Note: the PDK is modified. The flow below ran on IHP SG13G2 with a modified .lib file, in which the cells' delays, pin capacitances and power were randomly rescaled. The results are therefore not those of the original IHP SG13G2. The other PDK files (.lef, .gds, wire RC) are unchanged.

`config.mk`:
```
export PLATFORM = ihp-sg13g2
export DESIGN_NAME = uart_mem_bridge
export DESIGN_NICKNAME = d
export VERILOG_FILES = /design/src/rtl/uart_mem_pkg.sv /design/src/rtl/uart_mem_word_serdes.sv /design/src/rtl/uart_mem_bridge.sv
export SDC_FILE = /design/constraint.sdc
export NUM_CORES = 1
export LEC_CHECK = 0
export BUFFER_PORTS_ARGS = -buffer_cell sg13g2_buf_2
export CORE_AREA = 18 18 136 151
export DETAILED_ROUTE_END_ITERATION = 8
export DIE_AREA = 0 0 154 169
export HOLD_SLACK_MARGIN = 0.1
export LIB_FILES = /design/modified/sg13g2_stdcell_typ_1p20V_25C.lib
export PLACE_DENSITY = 0.72
export SYNTH_ARGS = -nofsm -noshare
export SYNTH_HDL_FRONTEND = slang
export SYNTH_HIERARCHICAL = 1
export SYNTH_SLANG_ARGS = --single-unit
export TNS_END_PERCENT = 10
```
`constraint.sdc`:
```
create_clock -name sys_clk -period 3.6 [get_ports sys_clk]
set_input_delay 0.36 -clock sys_clk [delete_from_list [all_inputs] [get_ports sys_clk]]
set_output_delay 0.36 -clock sys_clk [all_outputs]
set_load 0.05 [all_outputs]
```
`src/rtl/uart_mem_pkg.sv`:
```
// Shared command bytes, FSM state type and byte-sizing helper for uart_mem_bridge.
package uart_mem_pkg;

  localparam logic [7:0] CMD_WR   = 8'h57;
  localparam logic [7:0] CMD_RD   = 8'h52;
  localparam logic [7:0] ACK_BYTE = 8'h4B;

  typedef enum logic [3:0] {
    ST_IDLE,
    ST_ADDR,
    ST_CNT,
    ST_WDATA,
    ST_WSTROBE,
    ST_RISSUE,
    ST_RWAIT,
    ST_RSEND,
    ST_ACK
  } state_e;

  function automatic int unsigned ceil_bytes(input int unsigned bits);
    return (bits + 32'd7) / 32'd8;
  endfunction

endpackage

```
`src/rtl/uart_mem_word_serdes.sv`:
```
// Byte/word converter shared by both directions: shifts received bytes into a word,
// or walks a loaded word out MSB-first with a byte index.
module uart_mem_word_serdes
  import uart_mem_pkg::*;
#(
  parameter int unsigned DATA_W = 16
) (
  input  logic              clk,
  input  logic              rst_n,
  input  logic              i_clr,
  input  logic              i_shift,
  input  logic              i_load,
  input  logic              i_next,
  input  logic [7:0]        i_byte,
  input  logic [DATA_W-1:0] i_word,
  output logic [DATA_W-1:0] o_word_nxt_c,
  output logic [7:0]        o_byte_nxt_c,
  output logic              o_last_c
);

  localparam int unsigned DB = ceil_bytes(DATA_W);
  localparam int unsigned EW = DB * 8;
  localparam int unsigned IW = (DB > 1) ? $clog2(DB) : 1;

  logic [DATA_W-1:0] r_word;
  logic [IW-1:0]     r_idx;
  logic [EW-1:0]     w_sel;
  logic [IW-1:0]     w_idx_nxt;

  // Excess high bits of the first byte fall off the top of the word
  assign o_word_nxt_c = DATA_W'({r_word, i_byte});
  assign o_last_c     = (r_idx == IW'(DB - 1));

  // Byte that becomes current after this cycle; partial top byte reads as zero
  always_comb begin
    w_sel        = i_load ? EW'(i_word) : EW'(r_word);
    w_idx_nxt    = i_load ? '0 : r_idx + IW'(1);
    o_byte_nxt_c = '0;
    for (int unsigned k = 0; k < DB; k++) begin
      if (w_idx_nxt == IW'(k)) o_byte_nxt_c = w_sel[(DB-1-k)*8 +: 8];
    end
  end

  always_ff @(posedge clk or negedge rst_n) begin
    if (!rst_n) begin
      r_word <= '0;
      r_idx  <= '0;
    end else if (i_clr) begin
      r_idx <= '0;
    end else if (i_load) begin
      r_word <= i_word;
      r_idx  <= '0;
    end else if (i_shift) begin
      r_word <= o_word_nxt_c;
      r_idx  <= o_last_c ? '0 : r_idx + IW'(1);
    end else if (i_next) begin
      r_idx <= r_idx + IW'(1);
    end
  end

endmodule

```
`src/rtl/uart_mem_bridge.sv`:
```
// Framed burst read/write bridge from a UART byte stream to a synchronous RAM port.
// Optional inter-byte timeout abort is built when UART_MEM_TIMEOUT_EN is defined.
module uart_mem_bridge
  import uart_mem_pkg::*;
#(
  parameter int unsigned ADDR_W      = 10,
  parameter int unsigned DATA_W      = 16,
  parameter int unsigned RD_LAT      = 1,
  parameter int unsigned TIMEOUT_CYC = 500000
) (
  input  logic              sys_clk,
  input  logic              sys_rst_n,
  input  logic [7:0]        rx_data,
  input  logic              rx_valid,
  output logic [7:0]        tx_data,
  output logic              tx_valid,
  input  logic              tx_ready,
  output logic [ADDR_W-1:0] mem_addr,
  output logic [DATA_W-1:0] mem_wdata,
  output logic              mem_wren,
  output logic              mem_rden,
  input  logic [DATA_W-1:0] mem_rdata,
  output logic              busy,
  output logic              timeout
);

  localparam int unsigned AB       = ceil_bytes(ADDR_W);
  localparam int unsigned AIW      = (AB > 1) ? $clog2(AB) : 1;
  localparam logic [1:0]  LAT_LAST = 2'(RD_LAT - 1);

  state_e            r_state;
  logic              r_is_rd;
  logic [AIW-1:0]    r_abyte;
  logic [8:0]        r_words;
  logic [1:0]        r_lat;
  logic [7:0]        r_tx_data;
  logic              r_tx_valid;
  logic [ADDR_W-1:0] r_addr;
  logic [DATA_W-1:0] r_wdata;
  logic              r_wren;
  logic              r_rden;
  logic              r_busy;

  logic              w_shift;
  logic              w_load;
  logic              w_next;
  logic              w_clr;
  logic              w_last;
  logic [DATA_W-1:0] w_word_nxt;
  logic [7:0]        w_byte_nxt;

`ifdef UART_MEM_TIMEOUT_EN
  localparam int unsigned TW = $clog2(TIMEOUT_CYC + 1);
  logic [TW-1:0] r_tcnt;
  logic          r_timeout;
  assign timeout = r_timeout;
`else
  logic w_unused_timeout_cfg;
  assign w_unused_timeout_cfg = ^32'(TIMEOUT_CYC);
  assign timeout = 1'b0;
`endif

  assign w_clr   = (r_state == ST_IDLE);
  assign w_shift = (r_state == ST_WDATA) && rx_valid;
  assign w_load  = (r_state == ST_RWAIT) && (r_lat == LAT_LAST);
  assign w_next  = (r_state == ST_RSEND) && tx_ready && !w_last;

  uart_mem_word_serdes #(.DATA_W(DATA_W)) u_serdes (
    .clk          (sys_clk),
    .rst_n        (sys_rst_n),
    .i_clr        (w_clr),
    .i_shift      (w_shift),
    .i_load       (w_load),
    .i_next       (w_next),
    .i_byte       (rx_data),
    .i_word       (mem_rdata),
    .o_word_nxt_c (w_word_nxt),
    .o_byte_nxt_c (w_byte_nxt),
    .o_last_c     (w_last)
  );

  always_ff @(posedge sys_clk or negedge sys_rst_n) begin
    if (!sys_rst_n) begin
      r_state    <= ST_IDLE;
      r_is_rd    <= 1'b0;
      r_abyte    <= '0;
      r_words    <= '0;
      r_lat      <= '0;
      r_tx_data  <= '0;
      r_tx_valid <= 1'b0;
      r_addr     <= '0;
      r_wdata    <= '0;
      r_wren     <= 1'b0;
      r_rden     <= 1'b0;
      r_busy     <= 1'b0;
`ifdef UART_MEM_TIMEOUT_EN
      r_tcnt     <= '0;
      r_timeout  <= 1'b0;
`endif
    end else begin
      r_wren <= 1'b0;
      r_rden <= 1'b0;
      case (r_state)
        ST_IDLE: if (rx_valid && (rx_data == CMD_WR || rx_data == CMD_RD)) begin
          r_is_rd <= (rx_data == CMD_RD);
          r_abyte <= '0;
          r_busy  <= 1'b1;
          r_state <= ST_ADDR;
        end
        ST_ADDR: if (rx_valid) begin
          r_addr <= ADDR_W'({r_addr, rx_data});
          if (r_abyte == AIW'(AB - 1)) r_state <= ST_CNT;
          else                         r_abyte <= r_abyte + AIW'(1);
        end
        ST_CNT: if (rx_valid) begin
          r_words <= (rx_data == 8'd0) ? 9'd256 : {1'b0, rx_data};
          if (r_is_rd) begin
            r_rden  <= 1'b1;
            r_state <= ST_RISSUE;
          end else begin
            r_state <= ST_WDATA;
          end
        end
        ST_WDATA: if (rx_valid && w_last) begin
          r_wdata <= w_word_nxt;
          r_wren  <= 1'b1;
          r_state <= ST_WSTROBE;
        end
        ST_WSTROBE: begin
          r_addr  <= r_addr + ADDR_W'(1);
          r_words <= r_words - 9'd1;
          if (r_words == 9'd1) begin
            r_tx_data  <= ACK_BYTE;
            r_tx_valid <= 1'b1;
            r_state    <= ST_ACK;
          end else begin
            r_state <= ST_WDATA;
          end
        end
        ST_RISSUE: begin
          r_lat   <= '0;
          r_state <= ST_RWAIT;
        end
        // Capture read data RD_LAT cycles after the strobe and present its first byte
        ST_RWAIT: if (w_load) begin
          r_tx_data  <= w_byte_nxt;
          r_tx_valid <= 1'b1;
          r_state    <= ST_RSEND;
        end else begin
          r_lat <= r_lat + 2'd1;
        end
        ST_RSEND: if (tx_ready) begin
          if (!w_last) begin
            r_tx_data <= w_byte_nxt;
          end else begin
            r_tx_valid <= 1'b0;
            r_addr     <= r_addr + ADDR_W'(1);
            r_words    <= r_words - 9'd1;
            if (r_words == 9'd1) begin
              r_busy  <= 1'b0;
              r_state <= ST_IDLE;
            end else begin
              r_rden  <= 1'b1;
              r_state <= ST_RISSUE;
            end
          end
        end
        ST_ACK: if (tx_ready) begin
          r_tx_valid <= 1'b0;
          r_busy     <= 1'b0;
          r_state    <= ST_IDLE;
        end
        default: begin
          r_busy  <= 1'b0;
          r_state <= ST_IDLE;
        end
      endcase
`ifdef UART_MEM_TIMEOUT_EN
      // Gap counter for the receive phases; expiry overrides the state update above
      r_timeout <= 1'b0;
      if (r_state inside {ST_ADDR, ST_CNT, ST_WDATA}) begin
        if (rx_valid) begin
          r_tcnt <= '0;
        end else if (r_tcnt == TW'(TIMEOUT_CYC - 1)) begin
          r_tcnt    <= '0;
          r_timeout <= 1'b1;
          r_busy    <= 1'b0;
          r_state   <= ST_IDLE;
        end else begin
          r_tcnt <= r_tcnt + TW'(1);
        end
      end else begin
        r_tcnt <= '0;
      end
`endif
    end
  end

  assign tx_data   = r_tx_data;
  assign tx_valid  = r_tx_valid;
  assign mem_addr  = r_addr;
  assign mem_wdata = r_wdata;
  assign mem_wren  = r_wren;
  assign mem_rden  = r_rden;
  assign busy      = r_busy;

endmodule

```
`ihp-sg13g2_excerpts/config.mk`:
```
# From ihp-sg13g2/config.mk (excerpt)
# The design's config.mk overrides what is set with ?=.
export DONT_USE_CELLS += \
sg13g2_lgcp_1 \
sg13g2_sighold \
sg13g2_slgcp_1 \
sg13g2_dfrbp_2
export IO_PLACER_V ?= Metal2
export IO_PLACER_H ?= Metal3
export CORE_MARGIN ?= 17.5
export PLACE_DENSITY ?= 0.65
export MIN_ROUTING_LAYER    ?= Metal2
export MAX_ROUTING_LAYER    ?= Metal5
```
`ihp-sg13g2_excerpts/tech.lef`:
```
# From ihp-sg13g2/lef/sg13g2_tech.lef (excerpt)
LAYER Metal1
  TYPE ROUTING ;
  DIRECTION HORIZONTAL ;
  PITCH 0.42 ;
  WIDTH 0.16 ;
END Metal1
LAYER Metal2
  TYPE ROUTING ;
  DIRECTION VERTICAL ;
  PITCH 0.48 ;
  WIDTH 0.20 ;
END Metal2
LAYER Metal3
  TYPE ROUTING ;
  DIRECTION HORIZONTAL ;
  PITCH 0.42 ;
  WIDTH 0.20 ;
END Metal3
LAYER Metal4
  TYPE ROUTING ;
  DIRECTION VERTICAL ;
  PITCH 0.48 ;
  WIDTH 0.20 ;
END Metal4
LAYER Metal5
  TYPE ROUTING ;
  DIRECTION HORIZONTAL ;
  PITCH 0.42 ;
  WIDTH 0.20 ;
END Metal5
# From ihp-sg13g2/lef/sg13g2_stdcell.lef (excerpt)
SITE CoreSite
  CLASS CORE ;
  SIZE 0.48 BY 3.78 ;
END CoreSite
```
`ihp-sg13g2_excerpts/setRC.tcl`:
```
# From ihp-sg13g2/setRC.tcl (excerpt)
# kohm/um and pF/um, for estimates until the routed wires are extracted.
set_layer_rc -layer Metal2 -resistance 2.53519E-03 -capacitance 1.69121E-04
set_layer_rc -layer Metal3 -resistance 1.54329E-03 -capacitance 1.82832E-04
set_layer_rc -layer Metal4 -resistance 6.31424E-04 -capacitance 1.66454E-04
set_layer_rc -layer Metal5 -resistance 6.84051E-04 -capacitance 8.57431E-05
set_wire_rc -signal -resistance 2.07259E-03 -capacitance 1.73072E-04
set_wire_rc -clock -resistance 2.48603E-03 -capacitance 1.44812E-04
```
`ihp-sg13g2_excerpts/modified/cells.lib`:
```
/* Modified .lib (not the original IHP SG13G2 values) */
/* An excerpt, not the whole library; the values are the modified ones that the flow read. It holds,
   for a selection of cell families, the type with the most instances after synthesis (run 1). It
   also covers part of the worst setup path after synthesis (run 1). Delay tables are given for some
   arcs of that path, cut to the rows and columns near its slews and loads. Where several tables fit
   an arc's edges, the slowest sets its delay; tables that set no delay on this path are left out.
   The other tables are samples, cut to their first index points. Other cells, attributes and tables
   are omitted. */
/* /design/modified/sg13g2_stdcell_typ_1p20V_25C.lib (modified) */
library (sg13g2_stdcell_typ_1p20V_25C) {
  delay_model : table_lookup;
  capacitive_load_unit (1,pf);
  leakage_power_unit : "1pW";
  time_unit : "1ns";
  voltage_unit : "1V";
  input_threshold_pct_fall : 50;
  input_threshold_pct_rise : 50;
  nom_voltage : 1.2;
  output_threshold_pct_fall : 50;
  output_threshold_pct_rise : 50;
  slew_lower_threshold_pct_fall : 20;
  slew_lower_threshold_pct_rise : 20;
  slew_upper_threshold_pct_fall : 80;
  slew_upper_threshold_pct_rise : 80;
  power_lut_template (POWER_7x7ds1) {
    variable_1 : input_transition_time;
    variable_2 : total_output_net_capacitance;
  }
  lu_table_template (TIMING_DELAY_7x7ds1) {
    variable_1 : input_net_transition;
    variable_2 : total_output_net_capacitance;
  }
  power_lut_template (passive_POWER_7x1ds1) {
    variable_1 : input_transition_time;
  }
  cell (sg13g2_a21oi_1) {
    area : 9.072;
    cell_leakage_power : 111.043;
    pin (Y) {
      direction : "output";
      function : "!((A1*A2)+B1)";
      timing () {
        related_pin : "A1";
        timing_sense : negative_unate;
        timing_type : combinational;
        cell_rise (TIMING_DELAY_7x7ds1) {
          index_1 ("0.0186, 0.0966");
          index_2 ("0.001, 0.0234, 0.039");
          values ( \
            "0.0356518, 0.135814, 0.204239", \
            "0.0552123, 0.160483, 0.22923" \
          );
        }
      }
    }
    pin (A1) {
      direction : "input";
      capacitance : 0.0022303;
      rise_capacitance : 0.00220958;
      fall_capacitance : 0.00225102;
    }
    pin (A2) {
      direction : "input";
      capacitance : 0.00225662;
      rise_capacitance : 0.00229091;
      fall_capacitance : 0.00222234;
    }
    pin (B1) {
      direction : "input";
      capacitance : 0.00212993;
      rise_capacitance : 0.00218211;
      fall_capacitance : 0.00207776;
    }
  }
  cell (sg13g2_and2_1) {
    area : 9.072;
    cell_leakage_power : 149.995;
    pin (X) {
      direction : "output";
      function : "(A*B)";
      timing () {
        related_pin : "A";
        timing_sense : positive_unate;
        timing_type : combinational;
        cell_rise (TIMING_DELAY_7x7ds1) {
          index_1 ("0.0186, 0.0966");
          index_2 ("0.001, 0.0234");
          values ( \
            "0.0662975, 0.135082", \
            "0.0984872, 0.168245" \
          );
        }
      }
    }
    pin (A) {
      direction : "input";
      capacitance : 0.00264426;
      rise_capacitance : 0.00264614;
      fall_capacitance : 0.00264237;
    }
    pin (B) {
      direction : "input";
      capacitance : 0.00263756;
      rise_capacitance : 0.00269308;
      fall_capacitance : 0.00258205;
    }
  }
  cell (sg13g2_buf_1) {
    area : 7.2576;
    cell_leakage_power : 127.968;
    pin (X) {
      direction : "output";
      function : "A";
      timing () {
        related_pin : "A";
        timing_sense : positive_unate;
        timing_type : combinational;
        cell_rise (TIMING_DELAY_7x7ds1) {
          index_1 ("0.0186, 0.0966, 0.174");
          index_2 ("0.0234, 0.039");
          values ( \
            "0.0726485, 0.100101", \
            "0.0940136, 0.121511", \
            "0.107591, 0.135036" \
          );
        }
      }
    }
    pin (A) {
      direction : "input";
      capacitance : 0.00217285;
      rise_capacitance : 0.00220102;
      fall_capacitance : 0.00214469;
    }
  }
  cell (sg13g2_dfrbpq_1) {
    area : 48.9888;
    cell_leakage_power : 536.042;
    pin (Q) {
      direction : "output";
      function : "IQ";
      timing () {
        related_pin : "CLK";
        timing_sense : non_unate;
        timing_type : rising_edge;
        cell_fall (TIMING_DELAY_7x7ds1) {
          index_1 ("0.0186, 0.0966");
          index_2 ("0.001, 0.0234");
          values ( \
            "0.163542, 0.221665", \
            "0.203408, 0.261664" \
          );
        }
      }
    }
    pin (CLK) {
      direction : "input";
      capacitance : 0.00268659;
      rise_capacitance : 0.00288027;
      fall_capacitance : 0.00246063;
      internal_power () {
        rise_power (passive_POWER_7x1ds1) {
          index_1 ("0.0186, 0.0966");
          values ( \
            "0.010384, 0.0100209" \
          );
        }
      }
    }
    pin (D) {
      direction : "input";
      capacitance : 0.00137703;
      rise_capacitance : 0.00136724;
      fall_capacitance : 0.00138683;
    }
    pin (RESET_B) {
      direction : "input";
      capacitance : 0.00493406;
      rise_capacitance : 0.00494369;
      fall_capacitance : 0.00492603;
    }
    ff (IQ,IQN) {
      clear : "RESET_B'";
      clocked_on : "CLK";
      next_state : "D";
    }
  }
  cell (sg13g2_inv_1) {
    area : 5.4432;
    cell_leakage_power : 84.4243;
    pin (Y) {
      direction : "output";
      function : "!(A)";
      timing () {
        related_pin : "A";
        timing_sense : negative_unate;
        timing_type : combinational;
        cell_rise (TIMING_DELAY_7x7ds1) {
          index_1 ("0.0186, 0.0966, 0.174");
          index_2 ("0.001, 0.0234");
          values ( \
            "0.0117219, 0.0483912", \
            "0.022705, 0.072606", \
            "0.0281918, 0.0917871" \
          );
        }
      }
    }
    pin (A) {
      direction : "input";
      capacitance : 0.00283878;
      rise_capacitance : 0.00289001;
      fall_capacitance : 0.00278755;
    }
  }
  cell (sg13g2_mux2_1) {
    area : 18.144;
    cell_leakage_power : 386.752;
    pin (X) {
      direction : "output";
      function : "(!S*A0)+(S*A1)";
      timing () {
        related_pin : "A1";
        timing_sense : positive_unate;
        timing_type : combinational;
        cell_fall (TIMING_DELAY_7x7ds1) {
          index_1 ("0.0186, 0.0966");
          index_2 ("0.001, 0.0234, 0.039");
          values ( \
            "0.0775948, 0.137414, 0.167428", \
            "0.10294, 0.16355, 0.193719" \
          );
        }
      }
      timing () {
        related_pin : "S";
        timing_sense : negative_unate;
        timing_type : combinational;
        when : "(A0 * !A1)";
        cell_fall (TIMING_DELAY_7x7ds1) {
          index_1 ("0.0186, 0.0966");
          index_2 ("0.001, 0.0234, 0.039");
          values ( \
            "0.110886, 0.163747, 0.192649", \
            "0.137594, 0.190398, 0.219397" \
          );
        }
      }
      internal_power () {
        related_pin : "S";
        rise_power (POWER_7x7ds1) {
          index_1 ("0.0186, 0.0966");
          index_2 ("0.001, 0.0234, 0.039");
          values ( \
            "0.00971214, 0.0101194, 0.0101488", \
            "0.00961441, 0.010001, 0.0100635" \
          );
        }
      }
    }
    pin (A0) {
      direction : "input";
      capacitance : 0.00275274;
      rise_capacitance : 0.00279478;
      fall_capacitance : 0.0027107;
    }
    pin (A1) {
      direction : "input";
      capacitance : 0.00285576;
      rise_capacitance : 0.00289763;
      fall_capacitance : 0.0028139;
    }
    pin (S) {
      direction : "input";
      capacitance : 0.00499981;
      rise_capacitance : 0.00504562;
      fall_capacitance : 0.00495399;
    }
  }
  cell (sg13g2_nand2_1) {
    area : 7.2576;
    cell_leakage_power : 103.182;
    pin (Y) {
      direction : "output";
      function : "!(A*B)";
    }
    pin (A) {
      direction : "input";
      capacitance : 0.00207787;
      rise_capacitance : 0.0021079;
      fall_capacitance : 0.00204784;
    }
    pin (B) {
      direction : "input";
      capacitance : 0.00214425;
      rise_capacitance : 0.00222914;
      fall_capacitance : 0.00205934;
    }
  }
  cell (sg13g2_nand2b_1) {
    area : 9.072;
    pin (Y) {
      direction : "output";
      function : "!(!A_N*B)";
      timing () {
        related_pin : "A_N";
        timing_sense : positive_unate;
        timing_type : combinational;
        cell_fall (TIMING_DELAY_7x7ds1) {
          index_1 ("0.0186, 0.0966");
          index_2 ("0.001, 0.0234, 0.039");
          values ( \
            "0.0532528, 0.134883, 0.18935", \
            "0.0806294, 0.162764, 0.217362" \
          );
        }
      }
    }
    pin (A_N) {
      direction : "input";
      capacitance : 0.00161437;
      rise_capacitance : 0.00163591;
      fall_capacitance : 0.00159283;
    }
    pin (B) {
      direction : "input";
      capacitance : 0.00217827;
      rise_capacitance : 0.00226347;
      fall_capacitance : 0.00209307;
    }
  }
  cell (sg13g2_nor2_1) {
    area : 7.2576;
    cell_leakage_power : 88.7281;
    pin (Y) {
      direction : "output";
      function : "!(A+B)";
      timing () {
        related_pin : "B";
        timing_sense : negative_unate;
        timing_type : combinational;
        cell_rise (TIMING_DELAY_7x7ds1) {
          index_1 ("0.0186, 0.0966, 0.174");
          index_2 ("0.001, 0.0234");
          values ( \
            "0.0326082, 0.154453", \
            "0.0536528, 0.186933", \
            "0.0650203, 0.217533" \
          );
        }
      }
    }
    pin (A) {
      direction : "input";
      capacitance : 0.00276702;
      rise_capacitance : 0.00274108;
      fall_capacitance : 0.00279295;
    }
    pin (B) {
      direction : "input";
      capacitance : 0.00265634;
      rise_capacitance : 0.00272342;
      fall_capacitance : 0.00258926;
    }
  }
  cell (sg13g2_o21ai_1) {
    area : 9.072;
    cell_leakage_power : 140.57;
    pin (Y) {
      direction : "output";
      function : "!((A1+A2)*B1)";
      timing () {
        related_pin : "A1";
        timing_sense : negative_unate;
        timing_type : combinational;
        cell_rise (TIMING_DELAY_7x7ds1) {
          index_1 ("0.0186, 0.0966, 0.174");
          index_2 ("0.001, 0.0234");
          values ( \
            "0.0421101, 0.140885", \
            "0.0600694, 0.1613", \
            "0.0717469, 0.178772" \
          );
        }
      }
      internal_power () {
        related_pin : "B1";
        rise_power (POWER_7x7ds1) {
          index_1 ("0.0186, 0.0966, 0.174");
          index_2 ("0.001, 0.0234");
          values ( \
            "0.00198506, 0.00258703", \
            "0.00180529, 0.00231037", \
            "0.00197909, 0.00214082" \
          );
        }
      }
    }
    pin (A1) {
      direction : "input";
      capacitance : 0.00246123;
      rise_capacitance : 0.00252885;
      fall_capacitance : 0.00239361;
    }
    pin (A2) {
      direction : "input";
      capacitance : 0.00243864;
      rise_capacitance : 0.0025751;
      fall_capacitance : 0.00230217;
    }
    pin (B1) {
      direction : "input";
      capacitance : 0.00234303;
      rise_capacitance : 0.00240872;
      fall_capacitance : 0.00227734;
    }
  }
  cell (sg13g2_or2_1) {
    area : 9.072;
    cell_leakage_power : 187.279;
    pin (X) {
      direction : "output";
      function : "(A+B)";
      timing () {
        related_pin : "A";
        timing_sense : positive_unate;
        timing_type : combinational;
        cell_rise (TIMING_DELAY_7x7ds1) {
          index_1 ("0.0186, 0.0966, 0.174");
          index_2 ("0.001, 0.0234");
          values ( \
            "0.0428387, 0.0929792", \
            "0.0710831, 0.121621", \
            "0.0892977, 0.140497" \
          );
        }
      }
    }
    pin (A) {
      direction : "input";
      capacitance : 0.00190094;
      rise_capacitance : 0.00189366;
      fall_capacitance : 0.00190821;
    }
    pin (B) {
      direction : "input";
      capacitance : 0.00176878;
      rise_capacitance : 0.0018087;
      fall_capacitance : 0.00172886;
    }
  }
  cell (sg13g2_tielo) {
    area : 7.2576;
    cell_leakage_power : 93.7138;
    pin (L_LO) {
      direction : "output";
      function : "0";
    }
  }
  cell (sg13g2_xnor2_1) {
    area : 14.5152;
    cell_leakage_power : 313.575;
    pin (Y) {
      direction : "output";
      function : "!(A^B)";
      timing () {
        related_pin : "A";
        timing_sense : non_unate;
        timing_type : combinational;
        cell_rise (TIMING_DELAY_7x7ds1) {
          index_1 ("0.0186, 0.0966");
          index_2 ("0.001, 0.0234, 0.039");
          values ( \
            "0.0516763, 0.177094, 0.26253", \
            "0.0778409, 0.207654, 0.293435" \
          );
        }
      }
    }
    pin (A) {
      direction : "input";
      capacitance : 0.00511583;
      rise_capacitance : 0.00514603;
      fall_capacitance : 0.00508563;
    }
    pin (B) {
      direction : "input";
      capacitance : 0.00463036;
      rise_capacitance : 0.00464975;
      fall_capacitance : 0.00461098;
    }
  }
}
```
Results with the modified .lib:
* Yosys cells after proc, flatten, opt, wreduce, memory -nomap -nowiden *
Cells that the tools add are included.

storage, ports and cells
  bits in registers = 72
  input bits = 28
  ROM bits = 0
  memories kept = 0
  bits in latches = 0
  logic and storage cells = 138
  RAM bits = 0

cells by class
  bitwise logic cells = 2
  order comparisons = 0
  muxes and demuxes = 62
  $mul = 0
  $add $sub $neg = 5
  reductions and logical operators = 31
  shift-type cells = 0
  eq/ne operators = 24
  divide/modulo/power cells = 0

operators with widths
  operator                                                                 number
  16-bit 2-to-1 mux                                                        3
  4-bit 2-to-1 mux                                                         10
  8-bit 2-to-1 mux                                                         5
  9-bit 2-to-1 mux                                                         4
  4-bit one-hot mux with 9 select lines                                    1
  10-bit 2-to-1 mux                                                        3
  10-bit one-hot mux with 3 select lines                                   1
  9-bit one-hot mux with 3 select lines                                    1
  1-bit 2-to-1 mux                                                         25
  8-bit one-hot mux with 3 select lines                                    1
  2-bit inequality test, second input constant                             9
  4-bit by 3-bit == test with 1-bit output, second input constant          4
  8-bit by 7-bit == test with 1-bit output, second input constant          2
  6-bit AND reduction                                                      2
  10-bit by 1-bit adder with 10-bit output, second input constant          1
  9-bit by 1-bit == test with 1-bit output, second input constant          1
  9-bit AND reduction                                                      1
  3-bit nonzero test                                                       3
  9-bit by 1-bit subtractor with 9-bit output, second input constant       1
  4-bit by 2-bit == test with 1-bit output, second input constant          2
  8-bit zero test                                                          1
  2-bit by 1-bit inequality test with 1-bit output, second input constant  4
  1-bit one-hot mux with 4 select lines                                    2
  2-bit AND reduction                                                      4
  other kinds (20)                                                         33

* Depth between registers and ports, before layout *
Gate-level depths: netlist (run 1).

  word-level depth = 7
  gate-level depth with buffers = 11
  depth with buffers taken out = 6

* By module *
Netlist (run 1), hierarchy kept.

by module, submodules not included
  module                cells an instance  area each (µm²)  sequential area each (µm²)  times used
  uart_mem_bridge       336                5493.4           2694.4                      1
  uart_mem_word_serdes  138                2001.0           832.8                       1

* Worst setup path before layout (run 1) *
No wires, ideal clock.

  path type = reg-to-reg
  from = register r_state[3]
  to = register r_tx_data[2] (netlist: tx_data[2])
  stages on the path, launching flop included = 11
  arrival = 0.999 ns
  slack = 2.473 ns
  cell sequence = dfrbpq_1 -> buf_1 -> nand2b_1 -> buf_1 -> nor2_1 -> buf_1 -> and2_1 -> buf_8 -> mux2_1 -> and2_1 -> mux2_1

between the ends
  word-level cells in the longest chain between the ends = 7
  elaborated cells between the ends (all ways) = 17
  those cells by class = eq/ne: 7; mux: 7; reduce/logical: 3

RTL lines
  element                                                RTL line                                                RTL
  start: declaration                                     uart_mem_bridge.sv:31                                   state_e r_state;
  start signal: assignment                               uart_mem_bridge.sv:84                                   r_state <= ST_IDLE;
  start signal: assignment                               uart_mem_bridge.sv:108                                  r_state <= ST_ADDR;
  start signal: assignment                               uart_mem_bridge.sv:112                                  if (r_abyte == AIW'(AB - 1)) r_state <= ST_CNT;
  4-bit by 3-bit == test with 1-bit output (*)           uart_mem_bridge.sv:65                                   assign w_load = (r_state == ST_RWAIT) && (r_lat == LAT_LAST);
  1-bit logical AND (*)                                  uart_mem_bridge.sv:65
  named net w_load                                       uart_mem_bridge.sv:45                                   logic w_load;
  16-bit 2-to-1 mux or 1-bit 2-to-1 mux (tied branches)  uart_mem_word_serdes.sv:36, uart_mem_word_serdes.sv:37
  8-bit 2-to-1 mux (*)                                   uart_mem_word_serdes.sv:40                              if (w_idx_nxt == IW'(k)) o_byte_nxt_c = w_sel[(DB-1-k)*8 +: 8];
  named net w_byte_nxt[2]                                uart_mem_bridge.sv:50                                   logic [7:0] w_byte_nxt;
  8-bit 2-to-1 mux                                       uart_mem_bridge.sv:153                                  if (!w_last) begin
  8-bit 2-to-1 mux                                       uart_mem_bridge.sv:152                                  ST_RSEND: if (tx_ready) begin
  8-bit one-hot mux with 3 select lines (*)              uart_mem_bridge.sv:103                                  case (r_state)
  end signal: assignment                                 uart_mem_bridge.sv:146                                  r_tx_data <= w_byte_nxt;
  end signal: assignment                                 uart_mem_bridge.sv:154                                  r_tx_data <= w_byte_nxt;
  end: declaration                                       uart_mem_bridge.sv:36                                   logic [7:0] r_tx_data;

The timed path passes the listed nets; every way through them passes the cells marked *. The select of a mux whose other input is x is not followed.
A chain may end at the register's enable or synchronous reset.

* Worst setup path in the final report (run 1) *
  from = register r_words[4]
  to = register r_tx_data[5] (netlist: tx_data[5])

between the ends
  word-level cells in the longest chain between the ends = 3

RTL lines
  element                                   RTL line                RTL
  start: declaration                        uart_mem_bridge.sv:34   logic [8:0] r_words;
  start signal: assignment                  uart_mem_bridge.sv:116  r_words <= (rx_data == 8'd0) ? 9'd256 : {1'b0, rx_data};
  start signal: assignment                  uart_mem_bridge.sv:131  r_words <= r_words - 9'd1;
  start signal: assignment                  uart_mem_bridge.sv:158  r_words <= r_words - 9'd1;
  9-bit by 1-bit == test with 1-bit output  uart_mem_bridge.sv:132  if (r_words == 9'd1) begin
  2-bit inequality test (no line)           n/a
  5-bit AND reduction (no line)             n/a

Every way passes these cells.

* Cells and area after synthesis (run 1), for the excerpt's cell types *
cells by type
  library cell                   number  area (µm²)
  dfrbpq_1                       72      3527.2
  o21ai_1                        46      417.3
  a21oi_1                        37      335.7
  inv_1                          37      201.4
  nor2_1                         36      261.3
  mux2_1                         35      635.0
  buf_1                          35      254.0
  nand2_1                        21      152.4
  and2_1                         19      172.4
  nand2b_1                       16      145.2
  or2_1                          7       63.5
  xnor2_1                        1       14.5
  tielo                          1       7.3
  types not in the excerpt (21)  111     1307.3
  all cells                      474     7494.4

* Worst setup path after synthesis (run 1), arc by arc *
No wires, ideal clock.

launch
  path type = reg-to-reg
  launch clock arrival = 0.0000 ns

arcs
  library cell  pins    transitions  slew at the input (ns)  output load (pF)  arc delay (ns)  arrival at the output (ns)
  dfrbpq_1      CLK->Q  rise->fall   0.0000                  0.0047            0.1637          0.1637
  buf_1         A->X    fall->fall   0.0267                  0.0227            0.0692          0.2329
  nand2b_1      A_N->Y  fall->fall   0.0491                  0.0021            0.0681          0.3010
  buf_1         A->X    fall->fall   0.0280                  0.0275            0.0763          0.3774
  nor2_1        B->Y    fall->rise   0.0580                  0.0049            0.0654          0.4428
  buf_1         A->X    rise->rise   0.0605                  0.0244            0.0859          0.5287
  and2_1        A->X    rise->rise   0.0680                  0.0188            0.1419          0.6706
  buf_8         A->X    rise->rise   0.0882                  0.0451            0.0675          0.7381
  mux2_1        S->X    rise->fall   0.0242                  0.0026            0.1167          0.8548
  and2_1        A->X    fall->fall   0.0274                  0.0028            0.0647          0.9195
  mux2_1        A1->X   fall->fall   0.0214                  0.0014            0.0796          0.9990

end of the path
  arrival = 0.9990 ns
  data required time = 3.4718 ns
  slack = 2.4728 ns

Results with the modified .lib:
==> metrics.yaml, run 1 <==
syn-instance-count: 474
max_clock_freq_mhz: 721
cp.arrival_ns: 1.46
wl_metal2_mm: 7.82
placed_cells: 535
tns_ns: 0
yosys-top-cells-count: "dfrbpq_1 (72), o21ai_1 (46), a21oi_1 (37), inv_1 (37), nor2_1 (36)"
min_path_cells: 2
period_share_pct: 38.5
failed_checks: "max-fanout violations"
grt_pass1_wl_mm: 23.7
dpl.hpwl_mm: 11.4
dieArea_mm2: 0.0260
drtIter0Drc: 320
post-place-ws_ns: 2.20
outcome: "complete, but fails checks"
layout.nets: 582
fp.dieH_um: 169
yosysWarnings: 4
die_x_um: 154
relSlewSlack_pct: 83.6
p_leak_nw: 692
postCtsSetupBuffers: 0
drive_above_1_share_pct: 16.1
routed_wl_mm: 14.9
cp-end-kind: "register"
crit_path_top_delay_cell: "nor4_2"
routed-wl-metal3_mm: 6.13
r2r-end: "tx_data[5]"
ctsResizeCount: 0
cts_tree: "built"
yosysMostFrequentCell: "dfrbpq_1"
crit_family: "simple AND/OR/NAND/NOR gates"
r2r_start: "r_words[4]"
fin_crit_ns: 1.39
viasPerCell: 6.54
netlist-cell-type-count: 34
setup_viol: 0
grt_pass1_vias: 3676
hold_violations: 0
overflow: 0
clock_latency_ns: 0.19
wl_per_cell_um: 26.5
path_class: "register to register"
whs_endpoint: "u_serdes/r_word[10]"
cts_buffers: 17
critical_path.max_fanout: 8
grt_max_degree: 17
cpMostUsedCell: "nor4_2"
cap_violations: 0
gp_congestion: 0.481
well_tap_count: 0
grt_usage_pct: 8.07
hold_start: "u_serdes/r_word[10]"
diodes: 0
wl_metal4_um: 896
regToRegSetupSlack_ns: 2.21
ant_nets: 0
rsz0062_at_grt: "no"
cts_root_buf: "buf_4"
pwr_density_cell_mw_per_mm2: 436
route.detailed.drc: 0
io_buffers: 65
rr_worst_depth: 5
std_cell_rows: 34
cp_cell_sequence: "or3_1, nor4_2, nor2_1, nor4_2, mux2_1"
htree_num_levels: 4
avgSynthCellArea_um2: 15.8
clk_pin_slew_ns: 0.02
synth_fp_nets: 502
clock-sinks: 72
finClkSkew_ns: 0.00229
cp_num_buf_inv: 0
ys.flop_type: "dfrbpq_1"
worst_pin_slew_ns: 0.412
hp-class: "register to register"
hold_buffers: 0
firstDrtPassIters: 5
clk_path_buf_depth: 2
pin_count: 67
slew_viol_final: 0
initial_core_util_pct: 49.6
peakVddDrop_uv: 3210
layout_setup_ws_ns: 2.21
core_area_mm2: 0.0151
drv_fanout: 1
start_kind: "register"
syn2layout_area_growth_pct: 12.4
finalNonFillerCells: 560
synth_area_leaders: "dfrbpq_1 (47%), mux2_1 (8.5%), o21ai_1 (5.6%)"
synthesis.area_mm2: 0.00750
ys_seq_elements: 72
synth_top_area_share_pct: 47.1
cpPeakStageDelay_ns: 0.36
yosysTopAreaCell: "dfrbpq_1"
seq_area_frac_synth_pct: 47.1
required_ns: 3.67
antenna_found_initial: 0
via_count: 3664
critPathLaunch: "r_words[4]"
==> sequential cells by signal (all words and copies together), names as in the netlist <==
register and count:
mem_wdata 16, u_serdes/r_word 16, mem_addr 10, r_words 9
tx_data 8, r_state 4, r_lat 2, busy 1
mem_rden 1, mem_wren 1, r_abyte 1, r_is_rd 1
tx_valid 1, u_serdes/o_last_c 1
==> cell families after synthesis <==
family          Yosys count  share of synthesized area, %
compound gates          125                          16.8
simple gates            158                          19.3
buf+inv                  81                          7.84
mux                      35                          8.47
other cells               1                        0.0968
xor+xnor                  2                         0.387
flops                    72                          47.1
==> how the worst max path moves through the flow <==
stage | end | slack (ns) | cells after the start
after floorplan | tx_data[2] | 2.47 | 10
after global placement | tx_data[1] | 2.28 | 5
after detailed placement | tx_data[7] | 2.20 | 5
after CTS | tx_data[7] | 2.20 | 5
after global routing | tx_data[5] | 2.08 | 5
final | tx_data[5] | 2.21 | 5
==> cells in the final DEF (no fill, tap or decap), drive strengths merged, types with 2 or more instances in the layout <==
master,instances
nand3,10
nor2b,13
and3,3
a21o,7
and4,2
nor2,39
mux2,35
buf,122
nor4,7
o21ai,46
nand2,21
nor3,9
a221oi,11
nand4,6
or2,7
and2,19
a21oi,37
dfrbpq,72
a22oi,24
or4,4
inv,45
nand2b,16
==> through the flow <==
stage | total power [W] | hold slack, ns | cell area (µm²) | utilization, %
2_1_floorplan | 0.00269 | 0.246 | 7500 | -
3_3_place_gp | 0.00301 | 0.256 | 7990 | 52.9
3_5_place_dp | 0.00305 | 0.257 | 7990 | 52.9
4_1_cts | 0.00369 | 0.262 | 8420 | 55.7
5_1_grt | 0.00390 | 0.273 | 8420 | 55.7
6_report | 0.00368 | 0.261 | 8420 | 55.7
==> metal layers <==
metal   vias up  GRT usage (%)  part of all wire, %
Metal1     1864              -                    -
Metal4        2          0.371                  6.0
Metal5        -              0                 0.14
Metal3      157           11.4                   41
Metal2     1641           21.8                   53
==> worst register-to-register path, stage by stage, from the launching register on <==
cell and delay, ns:
dfrbpq_1 0.22, or3_1 0.15, nor4_2 0.26, nor2_1 0.09, nor4_2 0.36, mux2_1 0.20
==> area by class of cell <==
| type | instances | area [µm²] |
|---|---|---|
| Inverter | 37 | 201 |
| Sequential cell | 72 | 3530 |
| Tie cell | 1 | 7.26 |
| Timing Repair Buffer | 105 | 880 |
| Clock inverter | 8 | 43.5 |
| Fill cell | 859 | 6690 |
| Multi-Input combinational cell | 320 | 3370 |
| Clock buffer | 17 | 392 |
==> report_power, final <==
group	switching [W]	internal [W]
Combinational	0.000847	0.000622
Sequential	0.000143	0.00144
Clock	0.000212	0.000412
Total	0.00120	0.00247
Power figures use the tool's default switching activity.
==> run 2, diff against run 1 <==
- clock period: 3.6 -> 1.4 ns (I/O delays scaled with it)
Results with the modified .lib:
==> run 2 against run 1 <==
  * The flow still finishes with violations (max-fanout violations)
  * Sequential power grew to 2.6 times the previous value
  * Cell area increased by 3.3%
  * Final cell count increased by 3.6%
  * Critical path type unchanged
  * Combinational power increased to 2.6 times the previous value
  * Power rose to 2.6 times the previous value
  * Clock skew increased by 0.0077 ns
==> metrics.yaml, run 2 (synthesis results as in run 1) <==
via_count: 3729  # was 3664
core_area_mm2: 0.0151  # unchanged
clk_pin_slew_ns: 0.02  # about the same
required_ns: 1.47  # was 3.67 ns
firstDrtPassIters: 5  # unchanged
crit_family: "simple AND/OR/NAND/NOR gates"  # unchanged
drv_fanout: 1  # unchanged
place_area_mm2: 0.00804  # was 0.00799 mm²
slew_viol_final: 0  # unchanged
ctsResizeCount: 0  # unchanged
max_clock_freq_mhz: 798  # was 721 MHz
hold_violations: 0  # unchanged
pwr_density_cell_mw_per_mm2: 1100  # was 436 mW/mm²
antenna_found_initial: 0  # unchanged
hp-class: "input port to register"  # was register to register
grt_max_degree: 17  # unchanged
outcome: "complete, but fails checks"  # unchanged
setup_viol: 0  # unchanged
clk_path_buf_depth: 2  # unchanged
finalInstanceArea_mm2: 0.00870  # was 0.00842 mm²
overflow: 0  # unchanged
initial_core_util_pct: 49.6  # unchanged
gp_congestion: 0.476  # was 0.481
layout.nets: 602  # was 582
grt_pass1_vias: 3651  # was 3676
dieArea_mm2: 0.0260  # unchanged
fp.dieH_um: 169  # unchanged
cts_root_buf: "buf_4"  # unchanged
r2r-end: "tx_data[0]"  # was tx_data[5]
clock-sinks: 72  # unchanged
wl_per_cell_um: 26.1  # was 26.5 µm
critical_path.max_fanout: 8  # unchanged
die_x_um: 154  # unchanged
failed_checks: "max-fanout violations"  # unchanged
syn2layout_area_growth_pct: 16.1  # was 12.4%
htree_num_levels: 4  # unchanged
viasPerCell: 6.43  # was 6.54
seqCellArea_mm2: 0.00353  # unchanged
critPathLaunch: "r_words[4]"  # unchanged
cpPeakStageDelay_ns: 0.26  # was 0.36 ns
dpl.hpwl_mm: 11.6  # was 11.4 mm
p_leak_nw: 674  # was 692 nW
routed_wl_mm: 15.2  # was 14.9 mm
grt_usage_pct: 8.08  # was 8.07%
worst_pin_slew_ns: 0.290  # was 0.412 ns
cp.arrival_ns: 1.32  # was 1.46 ns
well_tap_count: 0  # unchanged
crit_path_top_delay_cell: "nor4_2"  # unchanged
relSlewSlack_pct: 88.4  # was 83.6%
path_class: "register to register"  # unchanged
drive_above_1_share_pct: 16.0  # was 16.1%
drtIter0Drc: 355  # was 320
routed-wl-metal3_mm: 6.30  # was 6.13 mm
hold_start: "mem_rdata[14]"  # was u_serdes/r_word[10]
cp-end-kind: "register"  # unchanged
cap_violations: 0  # unchanged
wl_metal4_um: 827  # was 896 µm
std_cell_rows: 34  # unchanged
r2r_start: "r_words[4]"  # unchanged
mostFrequentLayoutCell: "dfrbpq_1"  # unchanged
cp_cell_sequence: "or3_1, nor4_2, nor2_1, nor4_2, buf_1, mux2_1"  # was or3_1, nor4_2, nor2_1, nor4_2, mux2_1
wl_metal2_mm: 8.03  # was 7.82 mm
whs_endpoint: "u_serdes/r_word[14]"  # was u_serdes/r_word[10]
peakVddDrop_uv: 15200  # was 3210 µV
multi_input_area_mm2: 0.00337  # unchanged
postCtsSetupBuffers: 0  # unchanged
pin_count: 67  # unchanged
grt_pass1_wl_mm: 24.1  # was 23.7 mm
start_kind: "register"  # unchanged
cp_num_buf_inv: 1  # was 0
clock_latency_ns: 0.20  # was 0.19 ns
min_path_cells: 3  # was 2
io_buffers: 65  # unchanged
cts_tree: "built"  # unchanged
route.detailed.drc: 0  # unchanged
fin_crit_ns: 1.25  # was 1.39 ns
cpMostUsedCell: "nor4_2"  # unchanged
regToRegSetupSlack_ns: 0.15  # was 2.21 ns
rr_worst_depth: 6  # was 5
finClkSkew_ns: 0.0100  # was 0.00229 ns
ant_nets: 0  # unchanged
tns_ns: 0  # unchanged
rsz0062_at_grt: "no"  # unchanged
layout_common_cells: "dfrbpq_1 (72), buf_2 (68), o21ai_1 (46), inv_1 (45), buf_1 (43)"  # was dfrbpq_1 (72), buf_2 (65), o21ai_1 (46), inv_1 (45), buf_1 (40)
period_share_pct: 89.6  # was 38.5%
diodes: 0  # unchanged
cts_buffers: 17  # unchanged
n_fill_cell: 832  # was 859
path_depth: 6  # was 5
## run 2: changes by cell type in the layout (fill, tap and decap cells not counted), sizes merged
cell	before	now
buf	122	128
dlygate4sd3	0	14
## run 2: area by class of cell
cell class / instances / area share, %
clock inverters: 8 / 0.500
tie cells: 1 / 0.0834
multi-input cells: 320 / 38.8
flip-flops and latches: 72 / 40.5
clock buffers: 17 / 4.50
repair buffers: 125 / 13.3
inverters: 37 / 2.31
## run 2: per-layer routing
| layer | global-route usage, % | share of wire [%] | vias to the layer above |
|---|---|---|---|
| Metal1 | - | - | 1897 |
| Metal3 | 11.4 | 42 | 130 |
| Metal4 | 0.212 | 5.5 | 0 |
| Metal2 | 22.1 | 53 | 1702 |
| Metal5 | 0 | 0 | - |
## run 2: repair_timing
action                     4_1_cts  5_1_grt
hold endpoints to repair        10        4
hold buffers                    10        4
setup endpoints to repair        0        0
## run 2: report_power, final
group	switching [W]	internal, W	total, W
clock network	0.000555	0.00106	0.00162
registers	0.000383	0.00370	0.00408
logic	0.00217	0.00166	0.00383
## run 2: metrics by stage
step	util [%]	std cells	total power (W)	setup WS (ns)	hold WS [ns]
2_1_floorplan	-	474	0.00691	0.273	0.223
3_3_place_gp	53.2	541	0.00779	0.170	0.254
3_5_place_dp	53.2	541	0.00789	0.160	0.256
4_1_cts	57.1	576	0.00956	0.160	0.103
5_1_grt	57.6	580	0.0101	0.0307	0.108
6_report	57.6	580	0.00953	0.146	0.115
## run 2: worst min-delay path, delay by kind of cell
family | cells | cell delay, ns
compound gates | 2 | 0.08
buf+inv | 1 | 0.04
## run 2: how the worst max path moves through the flow
stage | end | slack, ns
after floorplan | tx_data[2] | 0.27
after global placement | tx_data[4] | 0.17
after detailed placement | tx_data[7] | 0.16
after CTS | tx_data[0] | 0.16
after global routing | tx_data[0] | 0.03
final | tx_data[0] | 0.15
